**config.mk**
```make
export PLATFORM = ihp-sg13g2
export DESIGN_NAME = spi_req_arbiter_flat
export DESIGN_NICKNAME = d
export VERILOG_FILES = /design/src/rtl/spi_req_arbiter_if.sv /design/src/rtl/spi_req_arbiter.sv /design/src/flat_wrapper.sv
export SDC_FILE = /design/constraint.sdc
export NUM_CORES = 1
export LEC_CHECK = 0
export BUFFER_PORTS_ARGS = -buffer_cell sg13g2_buf_1
export CAP_MARGIN = 0
export CORE_MARGIN = 20
export CORE_UTILIZATION = 46
export CTS_CLUSTER_DIAMETER = 40
export DETAILED_ROUTE_END_ITERATION = 8
export PLACE_DENSITY = 0.87
export SYNTH_ARGS = -nofsm -noshare
export SYNTH_HDL_FRONTEND = slang
export SYNTH_SLANG_ARGS = --single-unit
```
**constraint.sdc**
```tcl
create_clock -name clk -period 1.23 [get_ports clk]
set_input_delay 0 -clock clk [delete_from_list [all_inputs] [get_ports clk]]
set_output_delay 0 -clock clk [all_outputs]
set_load 0.1 [all_outputs]
```
**src/rtl/spi_req_arbiter_if.sv**
```systemverilog
// Bundle of requester-side and SPI-master-side signals around the arbiter.
// The master modport is the arbiter's own view; slave is the surrounding system.
interface spi_req_arbiter_if #(
    parameter int NREQ = 4,
    parameter int DW   = 16
);
    logic [NREQ-1:0]    req;
    logic [NREQ*DW-1:0] req_data;
    logic               spi_done;
    logic               spi_start;
    logic [DW-1:0]      spi_data;
    logic [NREQ-1:0]    grant;
    logic [NREQ-1:0]    done;
    logic               busy;
    logic               err;

    modport master (
        input  req, req_data, spi_done,
        output spi_start, spi_data, grant, done, busy, err
    );

    modport slave (
        output req, req_data, spi_done,
        input  spi_start, spi_data, grant, done, busy, err
    );
endinterface

```
**src/rtl/spi_req_arbiter.sv**
```systemverilog
// Round-robin sequencer sharing one SPI write master between NREQ requesters,
// with a guard gap after each transfer and a timeout on missing completions.
module spi_req_arbiter #(
    parameter int NREQ    = 4,
    parameter int DW      = 16,
    parameter int GAP     = 8,
    parameter int TIMEOUT = 4096
) (
    input  logic               clk,
    input  logic               rst,
    spi_req_arbiter_if.master  bus
);

    localparam int IW = (NREQ > 1) ? $clog2(NREQ) : 1;
    localparam int SW = IW + 1;
    localparam int TW = (TIMEOUT > 2) ? $clog2(TIMEOUT) : 1;
    localparam int GW = (GAP > 2) ? $clog2(GAP) : 1;

    localparam logic [TW-1:0]   TO_LAST   = TW'(TIMEOUT - 1);
    localparam logic [GW-1:0]   GAP_LOAD  = GW'((GAP > 0) ? GAP - 1 : 0);
    localparam logic [IW-1:0]   LAST_INIT = IW'(NREQ - 1);
    localparam logic [NREQ-1:0] ONE       = NREQ'(1);

    typedef enum logic [2:0] {
        ST_IDLE,
        ST_START,
        ST_WAIT,
        ST_ACK,
        ST_GAP
    } state_t;

    state_t          state;
    state_t          state_nx;
    logic [IW-1:0]   idx_q;
    logic [IW-1:0]   last_q;
    logic [DW-1:0]   data_q;
    logic [TW-1:0]   to_cnt;
    logic [GW-1:0]   gap_cnt;
    logic            err_q;

    logic [IW-1:0]   winner;
    logic            found;
    logic [SW-1:0]   rr_sum;
    logic [IW-1:0]   rr_cand;
    logic [DW-1:0]   sel_word;
    logic            timeout_hit;
    logic [NREQ-1:0] idx_oh;

    logic            spi_start_d;
    logic [NREQ-1:0] grant_d;
    logic [NREQ-1:0] done_d;
    logic            busy_d;
    logic            err_d;

    assign timeout_hit = (to_cnt == TO_LAST);
    assign idx_oh      = ONE << idx_q;

    // Search starts one past the last served requester and wraps once round.
    always_comb begin
        winner  = '0;
        found   = 1'b0;
        rr_sum  = '0;
        rr_cand = '0;
        for (int k = 1; k <= NREQ; k++) begin
            rr_sum = {1'b0, last_q} + SW'(k);
            if (rr_sum >= SW'(NREQ)) begin
                rr_sum = rr_sum - SW'(NREQ);
            end
            rr_cand = rr_sum[IW-1:0];
            if (!found && bus.req[rr_cand]) begin
                found  = 1'b1;
                winner = rr_cand;
            end
        end
        sel_word = DW'(bus.req_data >> (int'(winner) * DW));
    end

    always_ff @(posedge clk) begin
        if (rst) begin
            state <= ST_IDLE;
        end else begin
            state <= state_nx;
        end
    end

    // Outputs decode purely from registered state so no input reaches an output.
    always_comb begin
        state_nx    = state;
        spi_start_d = 1'b0;
        grant_d     = '0;
        done_d      = '0;
        busy_d      = 1'b1;
        err_d       = 1'b0;
        case (state)
            ST_IDLE: begin
                busy_d = 1'b0;
                if (found) begin
                    state_nx = ST_START;
                end
            end
            ST_START: begin
                spi_start_d = 1'b1;
                grant_d     = idx_oh;
                state_nx    = ST_WAIT;
            end
            ST_WAIT: begin
                grant_d = idx_oh;
                if (bus.spi_done || timeout_hit) begin
                    state_nx = ST_ACK;
                end
            end
            ST_ACK: begin
                grant_d  = idx_oh;
                done_d   = idx_oh;
                err_d    = err_q;
                state_nx = (GAP > 0) ? ST_GAP : ST_IDLE;
            end
            ST_GAP: begin
                if (gap_cnt == '0) begin
                    state_nx = ST_IDLE;
                end
            end
            default: begin
                state_nx = ST_IDLE;
            end
        endcase
    end

    // A real completion wins over a timeout that expires in the same cycle.
    always_ff @(posedge clk) begin
        if (rst) begin
            idx_q   <= '0;
            last_q  <= LAST_INIT;
            data_q  <= '0;
            to_cnt  <= '0;
            gap_cnt <= '0;
            err_q   <= 1'b0;
        end else begin
            case (state)
                ST_IDLE: begin
                    if (found) begin
                        idx_q  <= winner;
                        data_q <= sel_word;
                    end
                end
                ST_START: begin
                    to_cnt <= '0;
                    err_q  <= 1'b0;
                end
                ST_WAIT: begin
                    if (!bus.spi_done) begin
                        if (timeout_hit) begin
                            err_q <= 1'b1;
                        end else begin
                            to_cnt <= to_cnt + 1'b1;
                        end
                    end
                end
                ST_ACK: begin
                    last_q  <= idx_q;
                    gap_cnt <= GAP_LOAD;
                end
                ST_GAP: begin
                    if (gap_cnt != '0) begin
                        gap_cnt <= gap_cnt - 1'b1;
                    end
                end
                default: begin
                end
            endcase
        end
    end

    assign bus.spi_start = spi_start_d;
    assign bus.spi_data  = data_q;
    assign bus.grant     = grant_d;
    assign bus.done      = done_d;
    assign bus.busy      = busy_d;
    assign bus.err       = err_d;

endmodule

```
**src/flat_wrapper.sv**
```systemverilog
// flat-port wrapper written by rule: the top's interface ports become plain ports
module spi_req_arbiter_flat 
#(
    parameter int NREQ    = 4,
    parameter int DW      = 16,
    parameter int GAP     = 8,
    parameter int TIMEOUT = 4096
)
  (clk, rst, bus_req, bus_req_data, bus_spi_done, bus_spi_start, bus_spi_data, bus_grant, bus_done, bus_busy, bus_err);
  spi_req_arbiter_if #(.NREQ(NREQ), .DW(DW)) bus_i ();
  input  logic clk;
  input  logic rst;
  input wire logic [$bits(bus_i.req)-1:0] bus_req;
  input wire logic [$bits(bus_i.req_data)-1:0] bus_req_data;
  input wire logic [$bits(bus_i.spi_done)-1:0] bus_spi_done;
  output wire logic [$bits(bus_i.spi_start)-1:0] bus_spi_start;
  output wire logic [$bits(bus_i.spi_data)-1:0] bus_spi_data;
  output wire logic [$bits(bus_i.grant)-1:0] bus_grant;
  output wire logic [$bits(bus_i.done)-1:0] bus_done;
  output wire logic [$bits(bus_i.busy)-1:0] bus_busy;
  output wire logic [$bits(bus_i.err)-1:0] bus_err;
  assign bus_i.req = bus_req;
  assign bus_i.req_data = bus_req_data;
  assign bus_i.spi_done = bus_spi_done;
  assign bus_spi_start = bus_i.spi_start;
  assign bus_spi_data = bus_i.spi_data;
  assign bus_grant = bus_i.grant;
  assign bus_done = bus_i.done;
  assign bus_busy = bus_i.busy;
  assign bus_err = bus_i.err;
  spi_req_arbiter #(.NREQ(NREQ), .DW(DW), .GAP(GAP), .TIMEOUT(TIMEOUT)) u_core (.clk(clk), .rst(rst), .bus(bus_i));
endmodule
```
# Yosys cells after proc, flatten, opt, wreduce, memory -nomap -nowiden

Cells that the tools add are included.

Register bits after elaboration: 39
Bits of input ports: 71
Output and inout port bits: 27

Add/subtract/negate cells: 10
Magnitude comparators: 8
Equal/unequal tests: 12
Shift operators: 2
Muxes and demuxes: 37
Reductions and logical operators: 18

Operator list:

| kind                                                        | count |
|---|---|
| right shift 64 x 6 -> 16 bit                                | 1 |
| two-way mux 12 bit                                          | 2 |
| one-hot mux 12 bit (2 select lines)                         | 1 |
| two-way mux 2 bit                                           | 8 |
| one-hot mux 3 bit (5 select lines)                          | 1 |
| two-way mux 1 bit                                           | 13 |
| adder 12 x 1 -> 12 bit (second input constant)              | 1 |
| equality test 12 bit (second input constant)                | 1 |
| >= comparator 3 bit (second input constant)                 | 4 |
| less-than comparator 2 x 3 -> 1 bit (second input constant) | 4 |
| two-way mux 3 bit                                           | 4 |
| != test 2 x 1 -> 1 bit (second input constant)              | 5 |
| AND reduction 3 bit                                         | 3 |
| binary-select mux 1 bit (select 2 bit)                      | 4 |
| two-way mux 4 bit                                           | 2 |
| subtractor 2 x 1 -> 2 bit (second input constant)           | 4 |
| adder 2 x 2 -> 3 bit (second input constant)                | 2 |
| equality test 3 x 2 -> 1 bit (second input constant)        | 2 |
| zero test 3 bit                                             | 2 |
| one-hot mux 3 bit (2 select lines)                          | 1 |
| != test 2 bit (second input constant)                       | 2 |
| AND reduction 2 bit                                         | 2 |
| nonzero test 2 bit                                          | 2 |
| << shifter 1 x 2 -> 4 bit (first input constant)            | 1 |
| 11 further kinds                                            | 15 |

# Logic depth before layout (Yosys ltp)

Gate-level depths: netlist of run 1.

Word-level depth: 17
Mapped depth: 9
Mapped depth without buffers: 6

# Least setup slack after synthesis of run 1

OpenSTA, ideal clock, no wires.

Path type: reg2out
Start: reg u_core.state[2]
End: out bus_grant[0]
Arrival: 1676 ps
Data required time: 1230 ps
Setup slack: -446 ps
Stages on the path, launching flop included: 4
Cells stage by stage: dfrbpq_1 -> buf_1 -> buf_1 -> nor4_1

Cells in the longest elaborated chain, start to end: 3
Elaborated cells between the ends (all ways): 5

Ends and longest elaborated chain:

| what                                                                         | line                  | source |
|---|---|---|
| start: declaration                                                           | spi_req_arbiter.sv:32 | `state_t state;` |
| start signal: assignment                                                     | spi_req_arbiter.sv:82 | `state <= state_nx;` |
| equality test 3 x 2 -> 1 bit or equality test 3 x 1 -> 1 bit (tied branches) | spi_req_arbiter.sv:94 | `case (state)` |
| OR reduction 3 bit (no line) (*)                                             | n/a                   |  |
| two-way mux 4 bit (*)                                                        | spi_req_arbiter.sv:94 |  |
| end: declaration                                                             | flat_wrapper.sv:18    | `output wire logic [$bits(bus_i.grant)-1:0] bus_grant;` |

Every way passes the cells marked *; elsewhere a longest branch is shown, timed or not.

# Worst setup path in the final report of run 1

Start: reg u_core.last_q[0]
End: reg u_core.data_q[8], in the netlist u_core.bus.spi_data[8]

Cells in the longest elaborated chain, start to end: 16
Elaborated cells between the ends (all ways): 40

Ends and longest elaborated chain:

| what                                                                | line                                         | source |
|---|---|---|
| start: declaration                                                  | spi_req_arbiter.sv:35                        | `logic [IW-1:0] last_q;` |
| start signal: assignment                                            | spi_req_arbiter.sv:160                       | `last_q <= idx_q;` |
| adder 2 x 1 -> 3 bit                                                | spi_req_arbiter.sv:65                        | `rr_sum = {1'b0, last_q} + SW'(k);` |
| >= comparator 3 bit or subtractor 2 x 1 -> 2 bit (tied branches)    | spi_req_arbiter.sv:66, spi_req_arbiter.sv:67 |  |
| two-way mux 2 bit                                                   | spi_req_arbiter.sv:66                        | `if (rr_sum >= SW'(NREQ)) begin` |
| binary-select mux 1 bit (select 2 bit)                              | spi_req_arbiter.sv:70                        | `if (!found && bus.req[rr_cand]) begin` |
| two-way mux 1 bit (not written as such)                             | spi_req_arbiter.sv:70                        |  |
| two-way mux 1 bit                                                   | spi_req_arbiter.sv:70                        |  |
| zero test 1 bit                                                     | spi_req_arbiter.sv:70                        |  |
| logical AND 1 bit                                                   | spi_req_arbiter.sv:70                        |  |
| two-way mux 1 bit                                                   | spi_req_arbiter.sv:70                        |  |
| zero test 1 bit                                                     | spi_req_arbiter.sv:70                        |  |
| logical AND 1 bit                                                   | spi_req_arbiter.sv:70                        |  |
| two-way mux 1 bit                                                   | spi_req_arbiter.sv:70                        |  |
| zero test 1 bit                                                     | spi_req_arbiter.sv:70                        |  |
| logical AND 1 bit                                                   | spi_req_arbiter.sv:70                        |  |
| two-way mux 2 bit or two-way mux 1 bit (tied branches)              | spi_req_arbiter.sv:70                        |  |
| right shift 64 x 6 -> 16 bit or AND reduction 2 bit (tied branches) | n/a                                          |  |
| end signal: assignment                                              | spi_req_arbiter.sv:143                       | `data_q <= sel_word;` |
| end: declaration                                                    | spi_req_arbiter.sv:36                        | `logic [DW-1:0] data_q;` |

Parallel ways exist; a longest one is shown, timed or not. The select of a mux whose other input is x is not followed.
A chain may end at the register's enable or synchronous reset.

==> run summary, run 1 <==
First-pass GRT wire length: 16600 um
Grt ovf: 0
Largest family of logic cells by synthesized area: simple AND/OR/NAND/NOR gates
Critical path cell sequence: nand2b_2 > a21o_1 > nand3_1 > buf_4 > buf_2 > mux2_1 > a22oi_1 > nand2_1
Dpl cell area: 5580 um2
Synthesized area: 4420 um2
RSZ-0062 raised after global routing: yes
Skew final: 0.00782 ns
Crit-path slowest cell: dfrbpq_1
CP Capture Type: flop
Final setup violation count: 0
Critical setup path kind: reg2reg
Vias in the first global route: 2443
Clk pin slew, worst setup/hold paths: 0.05 ns
Die extent in x: 138 um
Buf/Inv on CP: 2
Max-fanout violation count: 0
CTS H-tree lvls: 3
Core region area: 9210 um2
Ratio of cells with drive above 1 in the final layout: 11.2%
CP top delay family: simple AND/OR/NAND/NOR gates
Post-Syn Instances: 279
Yosys Warn Count: 1
Clock latency at the later pin of the worst-skew pair: 0.23 ns
I/O pins: 98
DRT Pass-1 Iters: 4
Count of pins over their slew limit: 0
Tightest Hold Check Type: in2reg
Die Y-Extent: 138 um
Max_cap viols: 0
Ant diodes: 0
FP Rows: 25
Register area share after synthesis: 43.2%
Mean area per synthesized cell: 15.9 um2
Final min period: 1.21 ns
Area growth, synth to finish: 33.2%
Leakage: 239 nW
WL final: 11000 um
Most frequent cells in the layout: 119 x buf_1, 40 x nand2_1, 39 x tiehi, 38 x mux2_1, 35 x dfrbpq_1
Drt wl/cell: 24.2 um
Final nets: 520
Placed cells: 429
CTS tree: built
PwrDens: 581 nW/um2
Peak supply drop: 4.32 mV
Starting DRT DRC Count: 196
Synth top area share: 43.2%
XOR/XNOR Fraction of Synth Area: 0.328%
Compound-Gate Fraction of Synth Area: 11.1%
Post-synth top area cell: dfrbpq_1
Final std cells w/o fill: 454
Largest cells by area after synthesis: dfrbpq_1 43%, mux2_1 16%, nand2_1 6.7%
Synthesized flop and latch total: 39
GRT Overall Usage: 7.75%
TNS Setup: 0 ns
Routed Antenna Nets: 0
Initial core utilization: 48.0%
Setup slack, reg-to-reg: 0.02 ns
N_taps: 0
CP max stage delay: 0.20 ns
Clock Sink Count: 39
Via count: 2541
Slew @ Worst Pin: 0.439 ns
Crit path max fanout: 7
Ys flop type: dfrbpq_1
Most common cell after layout, fill and taps aside: buf_1
Simple-Gate Fraction of Synth Area: 25.9%
CP arrival: 1.30 ns
Design area: 5890 um2
Worst slew margin: 82.5%
Status: finished, final reports clean
Netlist cell types: 34
Post-synthesis mux area share: 16.0%
Drc violations: 0
Root Buffer Master: buf_4
Fin crit share: 98.5%
Worst endpoint required time: 1.32 ns
Via-per-instance ratio: 5.60
Gpl congestion: 0.554
Initial antenna violation count: 0
Largest net degree at the start of global routing: 9
F_max: 0.825 GHz
Die Area: 19100 um2
Hold-fix buffers, CTS: 0
HPWL Detailed: 9100 um
CTS Buf Count: 9
CP startpoint kind: flop
Count of input and output buffers: 97
Fin. Hold Viols: 0
CTS Buffer Depth: 2
stage by stage:
step / util [%] / hold slack, ns / power (mW) / worst slack, ns
after floorplan: - / 0.135 / 2.57 / -0.276
after global placement: 60.6 / 0.276 / 2.76 / 0.0733
after detailed placement: 60.6 / 0.277 / 2.78 / -0.0111
after CTS: 62.6 / 0.0264 / 3.42 / 0.00392
after global routing: 64.0 / 0.0283 / 3.55 / -0.0422
final: 64.0 / 0.0437 / 3.43 / 0.0181
worst reg2reg max path: cells and delay by family, from the launching register on:
kind	cells	stage delay (ns)
AO/OA/AOI/OAI	2	0.22
flip-flops	1	0.20
AND/OR/NAND/NOR	3	0.27
multiplexers	1	0.17
buffers and inverters	2	0.23
final timing paths:
kind                                                to        startpoint  depth (start not counted)
worst max-delay path            u_core.bus.spi_data[8]  u_core.last_q[0]                          8
worst min-delay path            u_core.bus.spi_data[9]  bus_req_data[41]                          4
worst max register to register  u_core.bus.spi_data[8]  u_core.last_q[0]                          8
worst min register to register            u_core.err_q      u_core.err_q                          2
Yosys cell counts, types with 2 or more instances:
| library cell | instances |
|---|---|
| or2_1 | 6 |
| nor2_1 | 31 |
| nor4_1 | 2 |
| mux2_1 | 38 |
| nand2_1 | 41 |
| a21oi_1 | 12 |
| a221oi_1 | 3 |
| a22oi_1 | 18 |
| nor3_1 | 11 |
| buf_2 | 7 |
| buf_1 | 5 |
| dfrbpq_1 | 39 |
| nand2b_1 | 8 |
| nand4_1 | 2 |
| and4_1 | 2 |
| nor2b_1 | 6 |
| o21ai_1 | 13 |
| or4_1 | 2 |
| nor2_2 | 2 |
| and2_1 | 8 |
| nand3b_1 | 2 |
| nand3_1 | 5 |
| inv_1 | 5 |
area by class of cell:
| cell class | instances | area [um2] |
|---|---|---|
| Fill cell | 474 | 3310 |
| Clock inverter | 1 | 5.44 |
| Multi-Input combinational cell | 221 | 2410 |
| Tie cell | 39 | 283 |
| Clock buffer | 15 | 174 |
| Timing Repair Buffer | 134 | 1080 |
| Sequential cell | 39 | 1920 |
| Inverter | 5 | 27.2 |
logic make-up (layout without fill, tap and decap cells):
family,Yosys count,in the layout
muxes,39,39
xor gates and xnor gates,1,1
buffers and inverters,18,155
DFF,39,39
AOI/OAI and AO/OA,48,48
other,1,39
and+or+nand+nor,133,133
sequential cells by signal (all words and copies together) (netlist names):
name	cells
u_core.gap_cnt	3
u_core.bus.spi_data	16
u_core.idx_q	2
u_core.err_q	1
u_core.to_cnt	12
u_core.last_q	2
u_core.state	3
layer usage:
| layer | up-vias | wire length, um | track usage, % |
|---|---|---|---|
| Metal1 | 1320 | - | - |
| Metal2 | 1145 | 6710 | 23.6 |
| Metal3 | 74 | 3820 | 9.30 |
| Metal4 | 2 | 431 | 0 |
| Metal5 | - | 19 | 0 |
report_power, final:
| part | internal [mW] | switching (mW) |
|---|---|---|
| sequential | 1.84 | 0.0504 |
| clock | 0.325 | 0.303 |
| combinational | 0.282 | 0.622 |
| total | 2.45 | 0.976 |
timing repair:
item / 4_1_cts / 5_1_grt
pin swaps: 0 / 8
endpoints found under the setup margin: 8 / 29
gates resized for setup: 5 / 14
setup buffers: 0 / 9
No activity file was read; power rests on OpenSTA's default activity.
==> run 2, diff against run 1 <==
==> constraint.sdc (replaced) <==
create_clock -name clk -period 1.23 [get_ports clk]
set_input_delay 0 -clock clk [delete_from_list [all_inputs] [get_ports clk]]
set_output_delay 0 -clock clk [all_outputs]
set_load 0.01 [all_outputs]
==> run 2 against run 1 <==
  * Combinational power decreased by 38%
  * Sequential share of layout area increased by 0.63 points
  * Highest routed layer is now Metal4
  * Setup slack improved by 0.026 ns
  * First-iteration DRC count decreased by 3.1%
  * Largest cell class unchanged
==> run summary, run 2 (same netlist as run 1, synthesis figures left out) <==
Status: finished, final reports clean
Crit-path slowest cell: dfrbpq_2
N_taps: 0 (unchanged)
Drc violations: 0 (unchanged)
Leakage: 235 nW (-1.6%)
Die Y-Extent: 138 um (unchanged)
Peak supply drop: 3.92 mV (-9.3%)
CP startpoint kind: flop
Seq pwr share: 63.0% (+7.7 points)
Worst setup margin: 0.0441 ns (+0.0260 ns)
Clock Sink Count: 39 (unchanged)
Final nets: 524 (+0.77%)
Cells on worst reg2reg path: 7 (-1)
Buf/Inv on CP: 1 (-1)
GRT Overall Usage: 7.37% (-0.38 points)
Area growth, synth to finish: 30.6%
Placed cells: 434 (+1.2%)
Max-fanout violation count: 0 (unchanged)
Die Area: 19100 um2 (unchanged)
Count of input and output buffers: 97 (unchanged)
Die extent in x: 138 um (unchanged)
CTS Buf Count: 9 (unchanged)
DRT Pass-1 Iters: 4 (unchanged)
CTS H-tree lvls: 3 (unchanged)
Pint: 2.39 mW (-2.7%)
Via count: 2477 (-2.5%)
Ratio of cells with drive above 1 in the final layout: 7.30% (-3.9 points)
Routed Antenna Nets: 0 (unchanged)
Gpl congestion: 0.561 (+1.1%)
CTS Buffer Depth: 2 (unchanged)
Crit path max fanout: 4 (-3)
Core region area: 9210 um2 (unchanged)
Most frequent cells in the layout: 127 x buf_1, 40 x nand2_1, 39 x tiehi, 38 x mux2_1, 36 x dfrbpq_1
I/O pins: 98 (unchanged)
Via-per-instance ratio: 5.48 (-2.1%)
HPWL Detailed: 8740 um (-4.0%)
TNS Setup: 0 ns (unchanged)
Setup slack, reg-to-reg: 0.04 ns (+0.03 ns)
First-pass GRT wire length: 16000 um (-3.7%)
Initial antenna violation count: 0 (unchanged)
Worst slew margin: 93.1% (+11 points)
Root Buffer Master: buf_4
Fin crit share: 96.4% (-2.1 points)
RSZ-0062 raised after global routing: yes
F_max: 0.843 GHz (+2.2%)
Most common cell after layout, fill and taps aside: buf_1
Worst path depth: 7 (-1)
Grt ovf: 0 (unchanged)
Ant diodes: 0 (unchanged)
Hold-fix buffers, CTS: 0 (unchanged)
Clock power frac: 18.4% (about the same)
Vias in the first global route: 2443 (unchanged)
Critical path cell sequence: and4_2 > and4_1 > a21oi_2 > buf_4 > nand2_1 > mux2_1 > nor2_1
CP max stage delay: 0.20 ns (about the same)
Dpl ws: 0.0429 ns (+0.0540 ns)
Final hold slack: 0.0501 ns (+0.00636 ns)
Skew final: 0.00257 ns (-0.00525 ns)
Initial core utilization: 48.0% (unchanged)
NetSw: 0.614 mW (-37%)
Drt wl/cell: 23.2 um (-4.3%)
WL final: 10500 um (-4.7%)
FP Rows: 25 (unchanged)
Tightest Hold Check Type: in2reg
Starting DRT DRC Count: 190 (-3.1%)
Clock latency at the later pin of the worst-skew pair: 0.21 ns (-0.02 ns)
CP arrival: 1.28 ns (-0.02 ns)
Final std cells w/o fill: 452 (-0.44%)
Combinational share of power: 18.6% (-7.8 points)
CTS tree: built
Worst R2R Start: u_core.to_cnt[1]
Final min period: 1.19 ns (-0.0260 ns)
Critical R2R Capture: u_core.to_cnt[1]
Critical Path Sink: u_core.to_cnt[1]
Largest net degree at the start of global routing: 9 (unchanged)
Final setup violation count: 0 (unchanged)
Fin. Hold Viols: 0 (unchanged)
Slew @ Worst Pin: 0.172 ns (-0.267 ns)
CP Capture Type: flop
Sw frac: 20.5% (-8.0 points)
Count of pins over their slew limit: 0 (unchanged)
Critical path origin: u_core.to_cnt[1]
Clk pin slew, worst setup/hold paths: 0.04 ns (about the same)
CP top delay family: simple AND/OR/NAND/NOR gates
Max_cap viols: 0 (unchanged)
PwrDens: 519 nW/um2 (-11%)
Critical setup path kind: reg2reg
Max reg flops: 16 (unchanged)
Worst endpoint required time: 1.32 ns (about the same)
run 2: changes by cell type in the layout (fill, tap and decap cells not counted), moves of 2 or more:
cell and change:
buf_2 -3, buf_1 +8, nor2_1 +2, buf_4 -6, nor2_2 -2
run 2: power by group through the flow:
stage          sequential, mW  combinational, mW  clock (mW)
6_report                 1.89              0.557       0.553
5_1_grt                  1.90              0.612       0.614
4_1_cts                  1.89              0.552       0.571
3_5_place_dp             1.91              0.549           0
3_3_place_gp             1.90              0.532           0
2_1_floorplan            1.91              0.324           0
run 2: area by class of cell:
class,count,area (um2)
clock buffer,9,131
clock inverter,1,5.44
fill,514,3430
inverter,5,27.2
multi-input combinational,221,2370
sequential,39,1920
tie,39,283
timing repair buffer,138,1040
run 2: worst reg2reg max path, stage delays in order (launching register included):
cell,delay (ns)
dfrbpq_2,0.20
and4_2,0.20
and4_1,0.19
a21oi_2,0.09
buf_4,0.10
nand2_1,0.05
mux2_1,0.17
nor2_1,0.07
run 2: worst min path at each step:
stage	slack, ns	to	cells past startpoint	startpoint
floorplan	0.14	u_core.state[1]	2	rst
global placement	0.25	bus_spi_data[15]	1	u_core.bus.spi_data[15]
detailed placement	0.25	bus_spi_data[0]	1	u_core.bus.spi_data[0]
CTS	0.04	u_core.bus.spi_data[2]	4	bus_req_data[34]
global route	0.04	u_core.bus.spi_data[11]	4	bus_req_data[43]
finish	0.05	u_core.bus.spi_data[6]	4	bus_req_data[54]
run 2: through the flow:
| step | power [mW] | utilization (%) | instance area, um2 |
|---|---|---|---|
| 5_1_grt | 3.12 | 62.7 | 5780 |
| 6_report | 3.00 | 62.7 | 5780 |
| 3_5_place_dp | 2.46 | 60.4 | 5560 |
| 3_3_place_gp | 2.44 | 60.4 | 5560 |
| 4_1_cts | 3.01 | 61.9 | 5700 |
| 2_1_floorplan | 2.24 | - | 4700 |
run 2: per-layer routing:
metal   wire length [um]  track usage [%]
Metal2              6330             21.7
Metal4               367                0
Metal3              3770             9.41
Metal5                 0                0
run 2: timing repair:
action | CTS | global route
gates resized for setup | 0 | 9
endpoints found under the hold margin | 0 | 0
setup buffers | 0 | 8
setup endpoints to repair | 0 | 24
==> run 3, diff against run 2 <==
--- a/config.mk
+++ b/config.mk
@@ -12,6 +12,7 @@
 export CTS_CLUSTER_DIAMETER = 40
 export DETAILED_ROUTE_END_ITERATION = 8
 export PLACE_DENSITY = 0.87
+export REMOVE_ABC_BUFFERS = 1
 export SYNTH_ARGS = -nofsm -noshare
 export SYNTH_HDL_FRONTEND = slang
 export SYNTH_SLANG_ARGS = --single-unit
==> constraint.sdc (replaced) <==
create_clock -name clk -period 1 [get_ports clk]
set_input_delay 0 -clock clk [delete_from_list [all_inputs] [get_ports clk]]
set_output_delay 0 -clock clk [all_outputs]
set_load 0.01 [all_outputs]
==> run 3 against run 2 <==
  * The run now ends with setup timing unresolved
  * Count of clock-buffer cells in the layout stayed put
  * Global-route usage is 1.6 points higher
  * Critical path depth stayed put
  * Clock power is 29% higher
  * Wire length is 31% higher
  * Clock skew is 0.0075 ns higher
  * Register-to-register slack worse by 0.26 ns
  * Total power is 33% higher
  * Worst hold slack worse by 0.0071 ns
  * Combinational power is 69% higher
  * Utilization is 8.5 points higher
  * Critical path type unchanged
  * Largest power group unchanged
==> run summary, run 3 (same netlist as run 1, synthesis figures left out) <==
Final min period: 1.22 ns (+0.0325 ns)
Fin crit share: 122% (+25 points)
Leakage: 219 nW (-7.0%)
Clock latency at the later pin of the worst-skew pair: 0.23 ns (+0.02 ns)
Design area: 6560 um2 (+14%)
Max-fanout violation count: 0 (unchanged)
Via-per-instance ratio: 6.07 (+11%)
Most common cell after layout, fill and taps aside: buf_1
First-pass GRT wire length: 18800 um (+18%)
Routed wl Metal3: 4460 um (+18%)
F_max: 0.821 GHz (-2.7%)
Largest net degree at the start of global routing: 9 (unchanged)
Routed Antenna Nets: 0 (unchanged)
N_taps: 0 (unchanged)
Clk pin slew, worst setup/hold paths: 0.05 ns (about the same)
Dpl cell area: 5880 um2 (+5.7%)
Gpl congestion: 0.574 (+2.5%)
Crit-path slowest cell: and4_2
Placed cells: 470 (+8.3%)
Combinational share of power: 23.6% (+5.0 points)
Wl on Metal2: 7980 um (+26%)
Worst slew margin: 93.3% (+0.12 points)
DRT Pass-1 Iters: 5 (+1)
NetSw: 0.891 mW (+45%)
Die extent in x: 138 um (unchanged)
Drc violations: 0 (unchanged)
Fin. Hold Viols: 0 (unchanged)
Root Buffer Master: buf_4
Finished Core Util: 71.2% (+8.5 points)
Area growth, synth to finish: 48.2%
Most frequent cells in the layout: 150 x buf_1, 39 x nand2_1, 39 x tiehi, 38 x mux2_1, 35 x dfrbpq_1
Drt wl/cell: 27.4 um (+18%)
GRT Overall Usage: 8.93% (+1.6 points)
CTS tree: built
Clock Sink Count: 39 (unchanged)
Skew final: 0.0100 ns (+0.00747 ns)
Status: finished with violations
Max reg flops: 16 (unchanged)
Final nets: 572 (+9.2%)
Buf/Inv on CP: 3 (+2)
Pint: 3.10 mW (+30%)
CP top delay family: simple AND/OR/NAND/NOR gates
CP max stage delay: 0.19 ns (about the same)
WL final: 13700 um (+31%)
Sw frac: 22.3% (+1.9 points)
Critical setup path kind: reg2reg
Tightest Hold Check Type: in2reg
Worst endpoint required time: 1.09 ns (-0.23 ns)
Worst setup margin: -0.218 ns (-0.263 ns)
Die Y-Extent: 138 um (unchanged)
HPWL Detailed: 9590 um (+9.8%)
Initial core utilization: 48.0% (unchanged)
CTS Buffer Depth: 2 (unchanged)
CP arrival: 1.30 ns (+0.02 ns)
Vias in the first global route: 2724 (+12%)
Count of input and output buffers: 97 (unchanged)
Seq pwr share: 58.4% (-4.6 points)
Crit path max fanout: 5 (+1)
CTS H-tree lvls: 3 (unchanged)
Starting DRT DRC Count: 397 (+110%)
CP startpoint kind: flop
Core region area: 9210 um2 (unchanged)
FP Rows: 25 (unchanged)
Slew @ Worst Pin: 0.169 ns (-0.00294 ns)
Peak supply drop: 5.04 mV (+29%)
Final std cells w/o fill: 500 (+11%)
TNS Setup: -4.73 ns (-4.73 ns)
PwrDens: 608 nW/um2 (+17%)
Max_cap viols: 0 (unchanged)
Via count: 3035 (+23%)
I/O pins: 98 (unchanged)
Clock power frac: 17.9% (-0.5 points)
Grt ovf: 0 (unchanged)
Critical path cell sequence: and4_2 > buf_2 > and4_1 > a21oi_2 > buf_4 > buf_1 > nor4_2
Failing checks: setup timing
WL Metal4: 1260 um (+240%)
CP Capture Type: flop
Ant diodes: 0 (unchanged)
Die Area: 19100 um2 (unchanged)
Initial antenna violation count: 0 (unchanged)
CTS Buf Count: 9 (unchanged)
Ratio of cells with drive above 1 in the final layout: 16.0% (+8.7 points)
Count of pins over their slew limit: 0 (unchanged)
Final setup violation count: 33 (+33)
RSZ-0062 raised after global routing: yes
-- run 3: changes by cell type in the layout (fill, tap and decap cells not counted), moves of 8 or more --
cell,before,now
buf_1,127,150
buf_2,9,18
buf_8,1,9
nor2_1,30,22
nor2_2,3,11
-- run 3: cell type report --
type / count / area (um2)
clock inverters: 1 / 5.44
fillers: 392 / 2650
tie cells: 39 / 283
repair buffers: 186 / 1720
inverters: 5 / 27.2
multi-input cells: 221 / 2470
flip-flops and latches: 39 / 1920
clock buffers: 9 / 131
-- run 3: worst paths after layout --
path | endpoint | depth (start not counted) | startpoint | slack (ns)
worst min-delay path | u_core.bus.spi_data[12] | 4 | bus_req_data[44] | 0.04
worst max-delay path | u_core.state[0] | 7 | u_core.to_cnt[1] | -0.22
worst min register to register | u_core.err_q | 2 | u_core.err_q | 0.30
worst max register to register | u_core.state[0] | 7 | u_core.to_cnt[1] | -0.22
-- run 3: routing by layer --
layer   track usage (%)  share of wire [%]
Metal3             10.4                 33
Metal4            0.317                9.2
Metal2             27.2                 58
Metal5                0              0.051
-- run 3: repair_timing --
action                                  4_1_cts  5_1_grt
resized for setup                            30       30
endpoints found under the setup margin       37       40
hold endpoints to repair                      0        0
setup buffers                                13        9
hold buffers                                  0        0
pin swaps                                    47       21
-- run 3: metrics by stage --
| step | hold WS, ns | setup WS (ns) | total power, mW |
|---|---|---|---|
| detailed placement | 0.251 | -0.263 | 3.08 |
| global placement | 0.246 | -0.167 | 3.05 |
| floorplan | 0.0527 | -0.952 | 2.75 |
| finish | 0.0430 | -0.218 | 3.99 |
| global route | 0.0272 | -0.273 | 4.12 |
| CTS | 0.0343 | -0.178 | 3.87 |
-- run 3: worst min-delay path, cell delays in order --
cell and delay, ns:
buf_1 0.05, mux2_1 0.11, nand2_1 0.04, nand2_1 0.04
-- run 3: power groups by stage --
stage,Sequential [mW],Clock (mW),Combinational [mW]
floorplan,2.36,0,0.392
global placement,2.33,0,0.718
detailed placement,2.34,0,0.742
CTS,2.32,0.705,0.843
global route,2.34,0.774,1.01
finish,2.33,0.716,0.942
